--- config.mk ---
export PLATFORM = asap7
export DESIGN_NAME = alu_result_stage
export DESIGN_NICKNAME = d
export VERILOG_FILES = /design/src/rtl/alu_pkg.sv /design/src/rtl/alu_skid_buf.sv /design/src/rtl/alu_result_stage.sv
export SDC_FILE = /design/constraint.sdc
export NUM_CORES = 1
export LEC_CHECK = 0
export ABC_AREA = 1
export ABC_CLOCK_PERIOD_IN_PS = 580
export BUFFER_PORTS_ARGS = -buffer_cell BUFx2_ASAP7_75t_R
export CAP_MARGIN = 0
export CORE_ASPECT_RATIO = 0.6
export CORE_MARGIN = 0.5
export CORE_UTILIZATION = 50
export CORNER = TC
export CTS_CLUSTER_DIAMETER = 10
export DETAILED_ROUTE_END_ITERATION = 10
export GPL_TIMING_DRIVEN = 1
export PLACE_DENSITY_LB_ADDON = 0.25
export SYNTH_ARGS = -nofsm -noshare
export SYNTH_HDL_FRONTEND = slang
export SYNTH_SLANG_ARGS = --single-unit
--- constraint.sdc ---
# times in ps, capacitances in fF
create_clock -name clk -period 580 [get_ports clk]
set_clock_uncertainty 10 [all_clocks]
set_input_delay 29 -clock clk [delete_from_list [all_inputs] [get_ports clk]]
set_output_delay 29 -clock clk [all_outputs]
set_load 0.5 [all_outputs]
--- src/rtl/alu_pkg.sv ---
// Shared types and helpers for the ALU result stage: opcode classes,
// the stored result record and the zero/negative flag helper.
package alu_pkg;

    localparam int ALU_WIDTH = 32;
    localparam int ALU_OP_W  = 4;

    // Opcode class lives in alu_op[3:2]; the remaining two encodings are illegal.
    localparam logic [1:0] CLS_LOGIC = 2'b00;
    localparam logic [1:0] CLS_ARITH = 2'b01;

    // One completed result together with everything the consumer needs.
    typedef struct packed {
        logic [ALU_WIDTH-1:0] result;
        logic [ALU_OP_W-1:0]  op;
        logic                 zero;
        logic                 neg;
        logic                 carry;
        logic                 ovf;
        logic                 err;
    } alu_res_t;

    typedef struct packed {
        logic zero;
        logic neg;
    } res_flags_t;

    // Zero and negative depend only on the selected result value.
    function automatic res_flags_t calcFlags(input logic [ALU_WIDTH-1:0] result);
        res_flags_t flags;
        flags.zero = (result == '0);
        flags.neg  = result[ALU_WIDTH-1];
        return flags;
    endfunction

endpackage

--- src/rtl/alu_skid_buf.sv ---
// Generic 2-entry valid/ready skid buffer. The main entry drives the
// output; the skid entry catches the one transaction that can arrive while
// the main entry is stalled. inReady is a plain register (~skidValid), so
// there is no combinational path from outReady back to inReady.
module alu_skid_buf #(
    parameter int PAYLOAD_W = 8
) (
    input  logic                 clk,
    input  logic                 rst_n,
    input  logic                 inValid,
    output logic                 inReady,
    input  logic [PAYLOAD_W-1:0] inData,
    output logic                 outValid,
    input  logic                 outReady,
    output logic [PAYLOAD_W-1:0] outData
);

    logic                 mainValid;
    logic                 skidValid;
    logic [PAYLOAD_W-1:0] mainData;
    logic [PAYLOAD_W-1:0] skidData;

    logic inFire;
    logic outFire;
    logic mainFree;
    logic loadSkid;

    assign inFire   = inValid && !skidValid;
    assign outFire  = mainValid && outReady;
    // Main can take a new entry this cycle if it is empty or being popped.
    assign mainFree = !mainValid || outFire;
    // The input lands in skid whenever main cannot take it directly: main is
    // stalled, or main is being refilled from skid in the same cycle.
    assign loadSkid = inFire && (!mainFree || skidValid);

    assign inReady  = !skidValid;
    assign outValid = mainValid;
    assign outData  = mainData;

    // Occupancy and main-entry payload; skid drains into main ahead of new input.
    always_ff @(posedge clk) begin
        // NOTE: clocked state uses non-blocking (<=) so every register sees pre-edge values.
        if (!rst_n) begin
            mainValid <= 1'b0;
            skidValid <= 1'b0;
            mainData  <= '0;
        end else begin
            if (mainFree) begin
                if (skidValid) begin
                    mainValid <= 1'b1;
                    mainData  <= skidData;
                    skidValid <= inFire;
                end else if (inFire) begin
                    mainValid <= 1'b1;
                    mainData  <= inData;
                end else begin
                    mainValid <= 1'b0;
                end
            end else if (inFire) begin
                skidValid <= 1'b1;
            end
        end
    end

    // Skid payload capture.
    always_ff @(posedge clk) begin
        // NOTE: skid payload is deliberately not reset; skidValid alone qualifies it.
        if (loadSkid) begin
            skidData <= inData;
        end
    end

endmodule

--- src/rtl/alu_result_stage.sv ---
// Registered result stage behind the logic and add/sub units. Selects the
// result for the issued opcode class, derives status flags from that
// selected value, and hands the record to the consumer through a 2-entry
// skid buffer. result_count tallies output handshakes and wraps silently.
// WIDTH and OP_W must match the record layout fixed in alu_pkg.
module alu_result_stage
    import alu_pkg::*;
#(
    parameter int WIDTH = ALU_WIDTH,
    parameter int OP_W  = ALU_OP_W,
    parameter int CNT_W = 16
) (
    input  logic             clk,
    input  logic             rst_n,
    input  logic             in_valid,
    output logic             in_ready,
    input  logic [OP_W-1:0]  alu_op,
    input  logic [WIDTH-1:0] logic_res,
    input  logic [WIDTH-1:0] arith_res,
    input  logic             arith_cout,
    input  logic             arith_ovf,
    output logic             out_valid,
    input  logic             out_ready,
    output logic [WIDTH-1:0] out_result,
    output logic [OP_W-1:0]  out_op,
    output logic             out_zero,
    output logic             out_neg,
    output logic             out_carry,
    output logic             out_ovf,
    output logic             out_err,
    output logic [CNT_W-1:0] result_count
);

    alu_res_t   issued;
    alu_res_t   presented;
    res_flags_t flags;

    // Class select and flag generation for the incoming opcode.
    always_comb begin
        // NOTE: defaults first so every path assigns every field and no latch is inferred.
        issued     = '0;
        issued.op  = alu_op;
        case (alu_op[3:2])
            CLS_LOGIC: begin
                issued.result = logic_res;
            end
            CLS_ARITH: begin
                issued.result = arith_res;
                issued.carry  = arith_cout;
                issued.ovf    = arith_ovf;
            end
            default: begin
                issued.err = 1'b1;
            end
        endcase
        // Flags come from the selected value, so an illegal op reads zero=1, neg=0.
        flags       = calcFlags(issued.result);
        issued.zero = flags.zero;
        issued.neg  = flags.neg;
    end

    alu_skid_buf #(
        .PAYLOAD_W($bits(alu_res_t))
    ) u_skid (
        .clk     (clk),
        .rst_n   (rst_n),
        .inValid (in_valid),
        .inReady (in_ready),
        .inData  (issued),
        .outValid(out_valid),
        .outReady(out_ready),
        .outData (presented)
    );

    assign out_result = presented.result;
    assign out_op     = presented.op;
    assign out_zero   = presented.zero;
    assign out_neg    = presented.neg;
    assign out_carry  = presented.carry;
    assign out_ovf    = presented.ovf;
    assign out_err    = presented.err;

    // Completed-result counter: one step per output handshake, wraps to 0.
    always_ff @(posedge clk) begin
        if (!rst_n) begin
            result_count <= '0;
        end else if (out_valid && out_ready) begin
            result_count <= result_count + 1'b1;
        end
    end

endmodule

* Word level (Yosys, flattened, before mapping)
Index checks and enable logic that the tools add are counted.
** Cells by class
- Add/subtract/negate cells :: 1
- Equal/unequal tests :: 1
- Multiplexer cells :: 10
- Reduce and logical (&&, ||, !) cells :: 14
** Operators with widths (count)
- $mux W41 :: 2
- $pmux W32 S2 :: 1
- $logic_not A32 Y1 :: 1
- $add A16 B1 Y16 const B :: 1
- $mux W1 :: 6
- $reduce_bool A2 Y1 :: 2
- $logic_and A1 B1 Y1 :: 3
- $logic_not A1 Y1 :: 3
- $eq A2 B1 Y1 const B :: 1
- $logic_not A2 Y1 :: 1
- $logic_or A1 B1 Y1 :: 2
- $mux W2 :: 1
- $reduce_and A2 Y1 :: 1
- $reduce_or A2 Y1 :: 1
** Storage, ports and cells
- Register bits :: 100
- Input bits :: 74
- Output and inout bits :: 59

* Depth between registers and ports, before layout
Gate-level depths: netlist of run 1.
- Word-level depth :: 5
- Depth in mapped cells :: 12

* By module
A second synthesis of run 1 with hierarchy kept.
** Unflattened totals
- Cell total of the unflattened synthesis :: 732
- Area, all modules :: 85.658 µm²
** Modules (own cells, without submodules)
- alu_skid_buf :: instances 1, cells an instance 499, area an instance 62.344 µm²
- alu_result_stage :: instances 1, cells an instance 233, area an instance 23.313 µm²

* Least setup slack after synthesis of run 1
OpenSTA, ideal clock, no wires.
- Path type :: reg-to-reg
- From :: reg u_skid.mainValid, in the netlist u_skid.outValid
- To :: reg result_count[12]
- Data arrival time :: 241.7 ps
- Required time :: 548.8 ps
- Setup slack :: 307.2 ps
- Cell stages (with the launch flop) :: 10
- Path buffers :: 0
- Clock period less this slack :: 272.8 ps
- Path through :: DFFHQNx1 -> INVx4 -> AND2x4 -> NAND2x1 -> INVx3 -> NAND3x1 -> NOR2x2 -> NAND2x1 -> OAI21x1 -> AOI21x1
** Between the ends
- Longest elaborated chain between the ends :: 1
** RTL lines
- from (decl) :: RTL line alu_skid_buf.sv:18 : logic mainValid;
- from (signal assigned) :: RTL line alu_skid_buf.sv:44 : mainValid <= 1'b0;
- from (signal assigned) :: RTL line alu_skid_buf.sv:50 : mainValid <= 1'b1;
- from (signal assigned) :: RTL line alu_skid_buf.sv:54 : mainValid <= 1'b1;
- $logic_and A1 B1 Y1 :: RTL line alu_result_stage.sv:87 : end else if (out_valid && out_ready) begin
- to (signal assigned) :: RTL line alu_result_stage.sv:88 : result_count <= result_count + 1'b1;
- to (decl) :: RTL line alu_result_stage.sv:31 : output logic [CNT_W-1:0] result_count
Every way passes these cells.
A chain may end at the register's enable or synchronous reset.

* Final worst setup path of run 1
- From :: reg u_skid.mainValid, in the netlist u_skid.outValid
- To :: reg u_skid.skidData[36]
** Between the ends
- Longest elaborated chain between the ends :: 5
** RTL lines
- $logic_not A1 Y1 / $logic_and A1 B1 Y1 (equally long branches) :: RTL line alu_skid_buf.sv:31, alu_skid_buf.sv:29
- $logic_or A1 B1 Y1 * :: RTL line alu_skid_buf.sv:31 : assign mainFree = !mainValid || outFire;
- $logic_not A1 Y1 * :: RTL line alu_skid_buf.sv:34 : assign loadSkid = inFire && (!mainFree || skidValid);
- $logic_or A1 B1 Y1 * :: RTL line alu_skid_buf.sv:34
- $logic_and A1 B1 Y1 * :: RTL line alu_skid_buf.sv:34
- to (signal assigned) :: RTL line alu_skid_buf.sv:69 : skidData <= inData;
- to (decl) :: RTL line alu_skid_buf.sv:21 : logic [PAYLOAD_W-1:0] skidData;
Every way passes the cells marked *; elsewhere a longest branch is shown, timed or not.

==> results of run 1 <==
flip-flops by register name (all words and copies together), names as in the netlist:
name,count
u_skid.skidData,39
u_skid.outData,39
result_count,16
u_skid.outValid,1
u_skid.skidValid,1
logic make-up after synthesis:
family,Yosys count
and+or+nand+nor,237
AOI/OAI and AO/OA,157
buffers and inverters,114
DFF,96
worst max-delay path, stage by stage (launching register included):
cell                  delay [ps]
DFFHQNx1_ASAP7_75t_R          69
NOR2x1_ASAP7_75t_R            27
AND3x1_ASAP7_75t_R           107
BUFx10_ASAP7_75t_R            66
NOR2x1_ASAP7_75t_R            22
AO21x1_ASAP7_75t_R            25
metal layers:
layer  global-route usage  routed length, um  up-vias
M6                      0                  0        0
M4                 0.0365                172       61
M2                  0.298                720     2914
M1                      -                  -     2245
M7                      0                  0        -
M3                  0.170                598      336
M5                 0.0200                 30        0
stage by stage:
| step | instance area, um2 | utilization | std cells | hold slack (ps) |
|---|---|---|---|---|
| floorplan | 75.8 | - | 604 | 27.2 |
| global placement | 84.3 | 0.564 | 768 | 40.1 |
| detailed placement | 84.3 | 0.564 | 768 | 41.7 |
| CTS | 89.3 | 0.598 | 819 | 0.162 |
| global route | 89.5 | 0.599 | 821 | 0.216 |
| finish | 89.5 | 0.599 | 821 | 0.749 |
synthesized netlist by cell type (all sizes together):
master,n
AND4,2
DFFHQN,96
AOI21,4
OR3,4
NOR2,80
AOI211,2
AND3,10
OA21,29
BUF,43
NAND3,29
NAND2,107
INV,71
AND2,4
OA211,19
AOI221,17
OAI21,23
NOR3,1
AO21,63
what timing repair did:
item | CTS | global route
endpoints found under the hold margin | 30 | 2
hold buffers | 35 | 2
endpoints found under the setup margin | 0 | 0
power breakdown:
group	switching, W	total (W)	internal [W]
Combinational	0.0000538	0.000112	0.0000577
Clock	0.0000704	0.000141	0.0000706
Sequential	0.0000193	0.000256	0.000236
Total	0.000143	0.000508	0.000365
cell type report:
class                   instances  area [um2]
fillers                       785        60.0
flip-flops and latches         96        28.0
multi-input cells             394        40.8
repair buffers                174        12.9
clock buffers                  13        1.98
inverters                      71        3.25
clock inverters                 3       0.539
well taps                      70        2.04
final timing paths:
path	from	slack, ps	cells after the start	to
hold / removal	logic_res[12]	0.7	4	u_skid.skidData[21]
setup / recovery	u_skid.outValid	219	5	u_skid.skidData[36]
hold reg to reg	u_skid.skidData[1]	41	1	u_skid.skidData[1]
setup reg to reg	u_skid.outValid	219	5	u_skid.skidData[36]
==> out/summary.log, run 1 <==
INFO  synth          post_synth_inst_count=604
INFO  placement      buffer_ports.inserted=132
INFO  critical_path  cp_max_fo=56
INFO  grt            grt_pass1_wl=2440um
INFO  power          static-leakage-power=71.8nW
INFO  synth          synth.net_count=678
INFO  critical_path  timing.setup.critical_path_class=flip-flop to flip-flop
INFO  sta            timing.max_slew.rel_slack=0.272
INFO  job            cap_viol_max_count=0
INFO  synth          synth_top_cells_by_area=DFFHQNx1_ASAP7_75t_R, NAND2x1_ASAP7_75t_R, NOR2x1_ASAP7_75t_R
INFO  die            die_area=178um2
INFO  route          routedWlPerCell=1.85um
INFO  synth          synthesized_area=75.8um2
INFO  critical_path  worst-endpoint-arrival=415ps
INFO  die            die_height=10.5um
INFO  cells_and_area final_nets=820
INFO  sta            final_period_minus_worst_setup_slack=361ps
INFO  sta            final_min_period_over_clock_period=0.623
INFO  clocking       worstSkewPairLatency=67ps
INFO  power          irDropWorstVdd=1950uV
INFO  grt            grt_overflow_total=0
INFO  cells_and_area layout.cells.most_common_list=BUFx2_ASAP7_75t_R, NAND2x1_ASAP7_75t_R, DFFHQNx1_ASAP7_75t_R
INFO  synth          ys_types=28
INFO  route          post_drt_via_cell_ratio=6.77
INFO  cells_and_area area_growth_syn_to_layout=18.0%
INFO  cells_and_area drive_above_1_share=0.332
INFO  clocking       postCtsSetupRepairBufs=0
INFO  hold_path      hold_path_class=primary input to flip-flop
INFO  sta            timing_worst_slew_pin_value=233ps
INFO  grt            grt_use_total=0.106
INFO  clocking       cts_resizes=0
INFO  synth          synth-xor-area-share=0
INFO  placement      place_hpwl=1120um
INFO  route          detailedRoute.firstPassIterationCount=3
INFO  sta            report.final.slew_viol_count=0
INFO  route          drt.antenna.violating_nets=0
INFO  critical_path  worst_setup_path_start_kind=flip-flop
INFO  clocking       max-clock-path-buffers=2
INFO  synth          synth.largest_area_cell=DFFHQNx1_ASAP7_75t_R
INFO  route          detailedRoute.firstIterationViolations=115
INFO  route          routed-via-count=5,556
INFO  synth          post_synthesis_sequential_element_count=96
INFO  sta            rsz0062_at_grt=false
INFO  outcome        result_of_the_run=completed
INFO  sta            report.final.setup_viol=0
INFO  synth          dominant_combinational_cell_family_by_area_after_synthesis=simple AND/OR/NAND/NOR gates
INFO  die            die_w=16.9um
INFO  placement      place_ws=222ps
INFO  sta            maxClockFrequency=2.77GHz
INFO  clocking       ctsHtreeMaxLevel=3
INFO  sta            final_critical_path_setup_slack=219ps
INFO  clocking       sinks_on_the_clock_net=96
INFO  die            rows=35
INFO  synth          synth_warnings=1
INFO  clocking       cts_root_buf=BUFx4_ASAP7_75t_R
INFO  synth          synth-seq-area-share=0.369
INFO  die            start_util=0.507
INFO  synth          synth_adder_area_share=0
INFO  synth          yosysTopAreaCellShare=0.369
INFO  die            core_area=150um2
INFO  clocking       number_of_buffers_inserted_during_clock_tree_synthesis=9
INFO  power          power_density=5680nW/um2
INFO  cells_and_area commonest_non_fill_non_tap_cell_in_the_layout=BUFx2_ASAP7_75t_R
INFO  synth          synth_simple_gate_area_share=0.305
INFO  power          totalPowerFinal=0.000508W
INFO  synth          syn_avg_cell_area=0.126um2
INFO  critical_path  cp-end-kind=flip-flop
INFO  critical_path  cp_data_required_time=633ps
INFO  grt            grt_start_max_net_pins=73
INFO  route          postRouteWirelength=1520um
INFO  clocking       worst_setup_hold_path_clk_slew=32ps
INFO  route          detailed_route_drc_error_count=0
INFO  sta            setup_tns=0ps
INFO  placement      place.gp.congestion=0.554
INFO  cells_and_area diodes=0
INFO  die            ios=133
INFO  clocking       tritoncts=done
INFO  sta            hold_viol=0
INFO  synth          synth-compound-area-share=0.233
INFO  grt            vias_in_the_first_global_route=5,158
(Power assumes the default switching activity.)
==> inputs of run 2 (changes only) <==
Settings changed: ABC_CLOCK_PERIOD_IN_PS 580 to 290.
Clock period 580 ps to 290 ps, I/O delays scaled along.
==> run 2 against run 1 <==
Global-route usage rose by 0.75 points. Clock power grew 80%. Clock-buffer cell count decreased by 1. Critical path depth grew 2. Sequential power up 100%. Die area is the same. First-iteration DRC count is 8.7% higher. Sequential share of layout area decreased by 2.2 points. Non-clock buffer count is 83 higher. Register-to-register slack got worse by 220 ps. Largest power group unchanged.
==> out/summary.log, run 2 (synthesized netlist as in run 1, its figures left out) <==
INFO  outcome        result_of_the_run=completed
INFO  route          m4RoutedLength=173um [+0.58%]
INFO  clocking       sinks_on_the_clock_net=96 [unchanged]
INFO  power          totalPowerFinal=0.00102W [+100%]
INFO  clocking       number_of_buffers_inserted_during_clock_tree_synthesis=9 [unchanged]
INFO  cells_and_area layout.cells.most_common_list=BUFx2_ASAP7_75t_R, NAND2x1_ASAP7_75t_R, DFFHQNx1_ASAP7_75t_R
INFO  critical_path  worst_setup_path_startpoint=u_skid.outValid
INFO  route          detailed_route_drc_error_count=0 [unchanged]
INFO  cells_and_area drive_above_1_share=0.405 [+0.0730]
INFO  cells_and_area finalCoreUtilization=0.644 [+0.0454]
INFO  hold_path      worst_hold_startpoint=rst_n
INFO  clocking       ctsHtreeMaxLevel=3 [unchanged]
INFO  route          postRouteWirelength=1640um [+7.8%]
INFO  sta            final_period_minus_worst_setup_slack=288ps [-73.7 ps]
INFO  sta            final_min_period_over_clock_period=0.992 [+0.369]
INFO  placement      place.gp.congestion=0.574 [+3.5%]
INFO  power          power_density=10,500nW/um2 [+86%]
INFO  die            ios=133 [unchanged]
INFO  route          detailedRoute.firstIterationViolations=125 [+8.7%]
INFO  clocking       tritoncts=done
INFO  sta            setup_tns=0ps [unchanged]
INFO  critical_path  worst-endpoint-arrival=342ps [-72 ps]
INFO  sta            hold_viol=0 [unchanged]
INFO  die            core_area=150um2 [unchanged]
INFO  route          routedWlPerCell=1.82um [-2.0%]
INFO  route          m2_wl=744um [+3.3%]
INFO  grt            grt_start_max_net_pins=55 [-25%]
INFO  route          routed-wl-m3=688um [+15%]
INFO  die            die_height=10.5um [unchanged]
INFO  route          drt.antenna.violating_nets=0 [unchanged]
INFO  cells_and_area final_cell_count_without_fillers=903 [+10%]
INFO  placement      place_hpwl=1150um [+2.4%]
INFO  power          static-leakage-power=79.8nW [+11%]
INFO  grt            grt_pass1_wl=2610um [+6.9%]
INFO  job            cap_viol_max_count=0 [unchanged]
INFO  clocking       worstSkewPairLatency=68ps [about the same]
INFO  placement      dpl_cell_area=86.3um2 [+2.4%]
INFO  die            start_util=0.507 [unchanged]
INFO  sta            maxClockFrequency=3.48GHz [+26%]
INFO  route          post_drt_via_cell_ratio=6.64 [-1.9%]
INFO  cells_and_area area_growth_syn_to_layout=27.0%
INFO  critical_path  worst_setup_path_start_kind=flip-flop
INFO  hold_path      hold_path_class=primary input to flip-flop
INFO  placement      post-place-cells=789 [+2.7%]
INFO  clocking       worst_setup_hold_path_clk_slew=32ps [about the same]
INFO  route          detailedRoute.firstPassIterationCount=4 [+1]
INFO  cells_and_area commonest_non_fill_non_tap_cell_in_the_layout=BUFx2_ASAP7_75t_R
INFO  power          irDropWorstVdd=3950uV [+100%]
INFO  clocking       max-clock-path-buffers=2 [unchanged]
INFO  route          routed-via-count=5,996 [+7.9%]
INFO  sta            report.final.slew_viol_count=0 [unchanged]
INFO  grt            grt_overflow_total=0 [unchanged]
INFO  critical_path  timing.reg2reg.worst_path_depth=7 [+2]
INFO  die            die_w=16.9um [unchanged]
INFO  hold_path      hold_depth=5 [+1]
INFO  critical_path  cp_max_fo=21 [-63%]
INFO  cells_and_area final_nets=903 [+10%]
INFO  sta            timing_worst_slew_pin_value=170ps [-62.7 ps]
INFO  grt            grt_use_total=0.114 [+0.00751]
INFO  sta            rsz0062_at_grt=true
INFO  clocking       cts_root_buf=BUFx4_ASAP7_75t_R
INFO  critical_path  cp_data_required_time=345ps [-289 ps]
INFO  die            rows=35 [unchanged]
INFO  cells_and_area multiInputGateArea=41.2um2 [+1.1%]
INFO  grt            vias_in_the_first_global_route=5,555 [+7.7%]
INFO  critical_path  cp-end-kind=flip-flop
INFO  cells_and_area seqCellArea=28.0um2 [unchanged]
INFO  sta            report.final.setup_viol=0 [unchanged]
INFO  cells_and_area diodes=0 [unchanged]
INFO  die            die_area=178um2 [unchanged]
INFO  critical_path  critical_path.reg2reg.startpoint=u_skid.outValid
INFO  critical_path  timing.setup.critical_path_class=flip-flop to flip-flop
INFO  placement      buffer_ports.inserted=132 [unchanged]
INFO  sta            timing.max_slew.rel_slack=0.468 [+0.196]
INFO  cells_and_area fill_cells=758 [-3.4%]
INFO  cells_and_area stdcell_area=96.3um2 [+7.6%]
run 2: cell types whose count changed in the layout (fill, tap and decap cells not counted), sizes merged:
| cell | before | now |
|---|---|---|
| BUF | 187 | 269 |
run 2: per-layer routing:
layer	vias up	part of all wire	GRT usage
M4	58	0.11	0.0328
M1	2408	-	-
M6	0	0	0
M3	396	0.42	0.198
M7	-	0	0
M2	3134	0.45	0.306
M5	0	0.021	0.0219
run 2: area by class of cell:
cell class,instances,area share
sequential,96,0.291
timing repair buffer,257,0.203
multi-input combinational,394,0.428
clock buffer,12,0.0165
clock inverter,3,0.00606
tap,70,0.0212
inverter,71,0.0338
run 2: path summary, 6_finish.rpt:
| check | end | slack, ps |
|---|---|---|
| setup / recovery | u_skid.outData[33] | 2 |
| hold / removal | result_count[6] | 1 |
| setup reg to reg | u_skid.outData[33] | 2 |
| hold reg to reg | u_skid.skidData[2] | 41 |
run 2: power by group:
part           switching [W]  internal (W)
registers          0.0000381      0.000472
clock network       0.000143      0.000111
logic               0.000115      0.000136
total               0.000296      0.000719
run 2: timing repair:
item                                    CTS  global route
resized for setup                         0            10
endpoints found under the setup margin    0            10
setup buffers                             0             1
hold buffers                             96             1
hold endpoints to repair                 56             1
run 2: stage by stage:
stage	setup WS [ps]	hold WS, ps
after detailed placement	2.46	31.5
final	2.29	0.968
after global routing	-1.16	1.00
after floorplan	17.2	12.7
after global placement	7.47	31.1
after CTS	0.302	0.146
run 2: critical path: stages (launching register included):
cell                  delay (ps)
DFFHQNx1_ASAP7_75t_R          68
BUFx3_ASAP7_75t_R             25
NOR2x1_ASAP7_75t_R            18
NOR2x1_ASAP7_75t_R            31
BUFx12_ASAP7_75t_R            39
OAI21x1_ASAP7_75t_R           18
AO21x1_ASAP7_75t_R            28
OA211x2_ASAP7_75t_R           36
==> inputs of run 3 (changes only) <==
Settings changed: SYNTH_HIERARCHICAL set to 1, SYNTH_MINIMUM_KEEP_SIZE set to 0.
==> run 3 against run 2 <==
Clock-buffer cell count rose by 1. Total power rose by 2.7%. Area after synthesis rose by 13%. Sequential cell count rose by 4. First-iteration DRC count fell by 45%. Die area rose by 12%. Global-route usage fell by 0.25 points. Critical path type unchanged. Largest power group unchanged.
==> out/summary.log, run 3 <==
INFO  outcome        result_of_the_run=completed
INFO  hold_path      hold_depth=6 [+1]
INFO  clocking       worstSkewPairLatency=67ps [about the same]
INFO  synth          synth.net_count=806 [+19%]
INFO  critical_path  worst-endpoint-arrival=307ps [-35 ps]
INFO  synth          synth-xor-area-share=0 [unchanged]
INFO  die            die_height=11.1um [+5.7%]
INFO  sta            hold_ws=6.77ps [+5.81 ps]
INFO  synth          postSynth.asyncResetShare=0 [unchanged]
INFO  critical_path  crit_path_max_incr_delay=58ps [-11 ps]
INFO  clocking       ctsHtreeMaxLevel=3 [unchanged]
INFO  synth          yosysTopAreaCellShare=0.340 [-0.0287]
INFO  sta            hold_viol=0 [unchanged]
INFO  route          post_drt_via_cell_ratio=6.19 [-6.8%]
INFO  placement      place_hpwl=1300um [+14%]
INFO  sta            rsz0062_at_grt=false
INFO  cells_and_area final_nets=1,053 [+17%]
INFO  synth          dominant_combinational_cell_family_by_area_after_synthesis=simple AND/OR/NAND/NOR gates
INFO  synth          synthesized_area=85.7um2 [+13%]
INFO  grt            grt_overflow_total=0 [unchanged]
INFO  cells_and_area seqCellArea=29.2um2 [+4.2%]
INFO  clocking       max-clock-path-buffers=2 [unchanged]
INFO  cells_and_area drive_above_1_share=0.322 [-0.0824]
INFO  route          postRouteWirelength=1750um [+6.7%]
INFO  synth          synth-seq-area-share=0.340 [-0.0287]
INFO  grt            grt_pass1_wl=2890um [+11%]
INFO  die            die_w=17.9um [+5.9%]
INFO  synth          post_synth_inst_count=732 [+21%]
INFO  sta            timing.max_slew.rel_slack=0.580 [+0.111]
INFO  die            rows=37 [+5.7%]
INFO  critical_path  slowest_stage=DFFHQNx1_ASAP7_75t_R
INFO  grt            use_m4=0.0383 [+0.00555]
INFO  sta            report.final.slew_viol_count=0 [unchanged]
INFO  critical_path  cp_data_required_time=334ps [-11 ps]
INFO  sta            final_period_minus_worst_setup_slack=264ps [-24.0 ps]
INFO  hold_path      hold_path_class=primary input to flip-flop
INFO  route          routed-via-count=6,550 [+9.2%]
INFO  sta            maxClockFrequency=3.79GHz [+9.1%]
INFO  synth          synthMostInstantiatedCell=NAND2x1_ASAP7_75t_R
INFO  grt            grt_start_max_net_pins=54 [-1.8%]
INFO  sta            final_min_period_over_clock_period=0.909 [-0.0828]
INFO  sta            setup_tns=0ps [unchanged]
INFO  clocking       tritoncts=done
INFO  critical_path  critical_path.cell_chain=BUFx3 -> NOR2x2 -> INVx2 -> NOR2x2 -> BUFx3 -> NAND2x1 -> BUFx2 -> OAI21x1
INFO  grt            groute.layer.m2.usage=0.262 [-0.0439]
INFO  critical_path  cp-end-kind=flip-flop
INFO  route          detailed_route_drc_error_count=0 [unchanged]
INFO  synth          most_used_flip_flop_cell_after_synthesis=DFFHQNx1_ASAP7_75t_R
INFO  synth          post_synthesis_sequential_element_count=100 [+4.2%]
INFO  grt            vias_in_the_first_global_route=6,460 [+16%]
INFO  critical_path  timing.reg2reg.worst_path_depth=8 [+1]
INFO  die            ios=133 [unchanged]
INFO  synth          syn_avg_cell_area=0.117um2 [-6.8%]
INFO  synth          synth-compound-area-share=0.248 [+0.0147]
INFO  synth          synth_warnings=33 [+32]
INFO  route          detailedRoute.firstPassIterationCount=2 [-2]
INFO  clocking       cts_root_buf=BUFx4_ASAP7_75t_R
INFO  synth          ys_types=25 [-11%]
INFO  cells_and_area layout.cells.most_common_list=BUFx2_ASAP7_75t_R, NAND2x1_ASAP7_75t_R, INVx1_ASAP7_75t_R
INFO  cells_and_area diodes=0 [unchanged]
INFO  cells_and_area area_growth_syn_to_layout=25.6%
INFO  sta            timing_worst_slew_pin_value=135ps [-35.6 ps]
INFO  die            core_area=168um2 [+13%]
INFO  clocking       sinks_on_the_clock_net=100 [+4.2%]
INFO  grt            grt_use_total=0.111 [-0.00251]
INFO  critical_path  timing.setup.critical_path_class=flip-flop to flip-flop
INFO  die            die_area=199um2 [+12%]
INFO  synth          synth.largest_area_cell=DFFHQNx1_ASAP7_75t_R
INFO  critical_path  cp_max_fo=16 [-24%]
INFO  job            cap_viol_max_count=0 [unchanged]
INFO  cells_and_area fill_cells=900 [+19%]
INFO  clocking       worst_setup_hold_path_clk_slew=31ps [-2 ps]
INFO  synth          synth_simple_gate_area_share=0.298 [-0.00684]
INFO  route          routedWlPerCell=1.66um [-8.9%]
INFO  power          power_density=9690nW/um2 [-8.1%]
INFO  power          irDropWorstVdd=3340uV [-16%]
INFO  route          drt.antenna.violating_nets=0 [unchanged]
INFO  synth          synth.cells.most_frequent=NAND2x1_ASAP7_75t_R, INVx1_ASAP7_75t_R, OAI21x1_ASAP7_75t_R, NOR2x1_ASAP7_75t_R, DFFHQNx1_ASAP7_75t_R
INFO  clocking       number_of_buffers_inserted_during_clock_tree_synthesis=9 [unchanged]
INFO  placement      place.gp.congestion=0.548 [-4.5%]
INFO  cells_and_area multiInputGateArea=46.7um2 [+13%]
INFO  critical_path  worst_setup_path_start_kind=flip-flop
INFO  synth          synth_top_cells_by_area=DFFHQNx1_ASAP7_75t_R, OAI21x1_ASAP7_75t_R, NAND2x1_ASAP7_75t_R
INFO  die            start_util=0.509 [+0.00165]
INFO  power          static-leakage-power=91.7nW [+15%]
INFO  grt            gr-max-usage-layer=M2
INFO  cells_and_area commonest_non_fill_non_tap_cell_in_the_layout=BUFx2_ASAP7_75t_R
INFO  placement      buffer_ports.inserted=132 [unchanged]
INFO  sta            report.final.setup_viol=0 [unchanged]
INFO  route          detailedRoute.firstIterationViolations=69 [-45%]
INFO  synth          synth_adder_area_share=0 [unchanged]
INFO  grt            grt_use_m3=0.214 [+0.0161]
-- run 3: cell types whose count changed in the layout (fill, tap and decap cells not counted), sizes merged, moves of 24 or more --
cell and change:
NAND2 +35, OAI21 +100, NOR2 +43, NAND3 -26, OAI22 +33, OA21 -24, AO21 -58, INV +62
-- run 3: area by class of cell --
| cell class | instances | area share |
|---|---|---|
| multi-input cells | 458 | 0.434 |
| well taps | 74 | 0.0201 |
| clock buffers | 13 | 0.0149 |
| inverters | 132 | 0.0538 |
| flip-flops and latches | 100 | 0.271 |
| clock inverters | 3 | 0.00285 |
| repair buffers | 278 | 0.203 |
-- run 3: cells by family after synthesis --
family,count (synthesis)
flip-flops,100
buffers and inverters,174
AO/OA/AOI/OAI,175
AND/OR/NAND/NOR,283
-- run 3: what timing repair did --
item	CTS	global route
hold buffers	87	1
gates resized for setup	0	0
setup buffers	0	0
endpoints found under the hold margin	57	1
endpoints found under the setup margin	0	0
-- run 3: final timing paths --
| check | startpoint | to | slack [ps] |
|---|---|---|---|
| min | alu_op[0] | u_skid/skidData[5] | 7 |
| min reg2reg | u_skid/skidData[32] | u_skid/skidData[32] | 43 |
| max | u_skid/outValid | u_skid/skidData[5] | 26 |
| max reg2reg | u_skid/outValid | u_skid/skidData[5] | 26 |
-- run 3: layer usage --
layer / vias to the layer above / share of wire / routed length (um)
M4: 82 / 0.087 / 152
M7: - / 0 / 0
M2: 3373 / 0.42 / 741
M1: 2745 / - / -
M3: 350 / 0.46 / 800
M5: 0 / 0.033 / 57
M6: 0 / 0 / 0
-- run 3: worst max-delay path: cells and delay by family, from the launching register on --
family | cells | cell delay, ps
DFF | 1 | 58
buffers and inverters | 4 | 102
AOI/OAI and AO/OA | 1 | 8
and+or+nand+nor | 3 | 66
-- run 3: stage by stage --
| step | instance area (um2) | instances | utilization | setup slack (ps) | total power [W] |
|---|---|---|---|---|---|
| 2_1_floorplan | 85.7 | 732 | - | 2.06 | 0.000718 |
| 3_3_place_gp | 99.3 | 954 | 0.590 | 9.72 | 0.000781 |
| 3_5_place_dp | 99.3 | 954 | 0.590 | 3.74 | 0.000785 |
| 4_1_cts | 108 | 1057 | 0.639 | 19.4 | 0.00105 |
| 5_1_grt | 108 | 1058 | 0.639 | 13.7 | 0.00107 |
| 6_report | 108 | 1058 | 0.639 | 26.3 | 0.00104 |
-- run 3: power by group --
part | internal (W) | switching [W]
clock network | 0.000109 | 0.000144
registers | 0.000485 | 0.0000446
logic | 0.000122 | 0.000138
total | 0.000716 | 0.000327
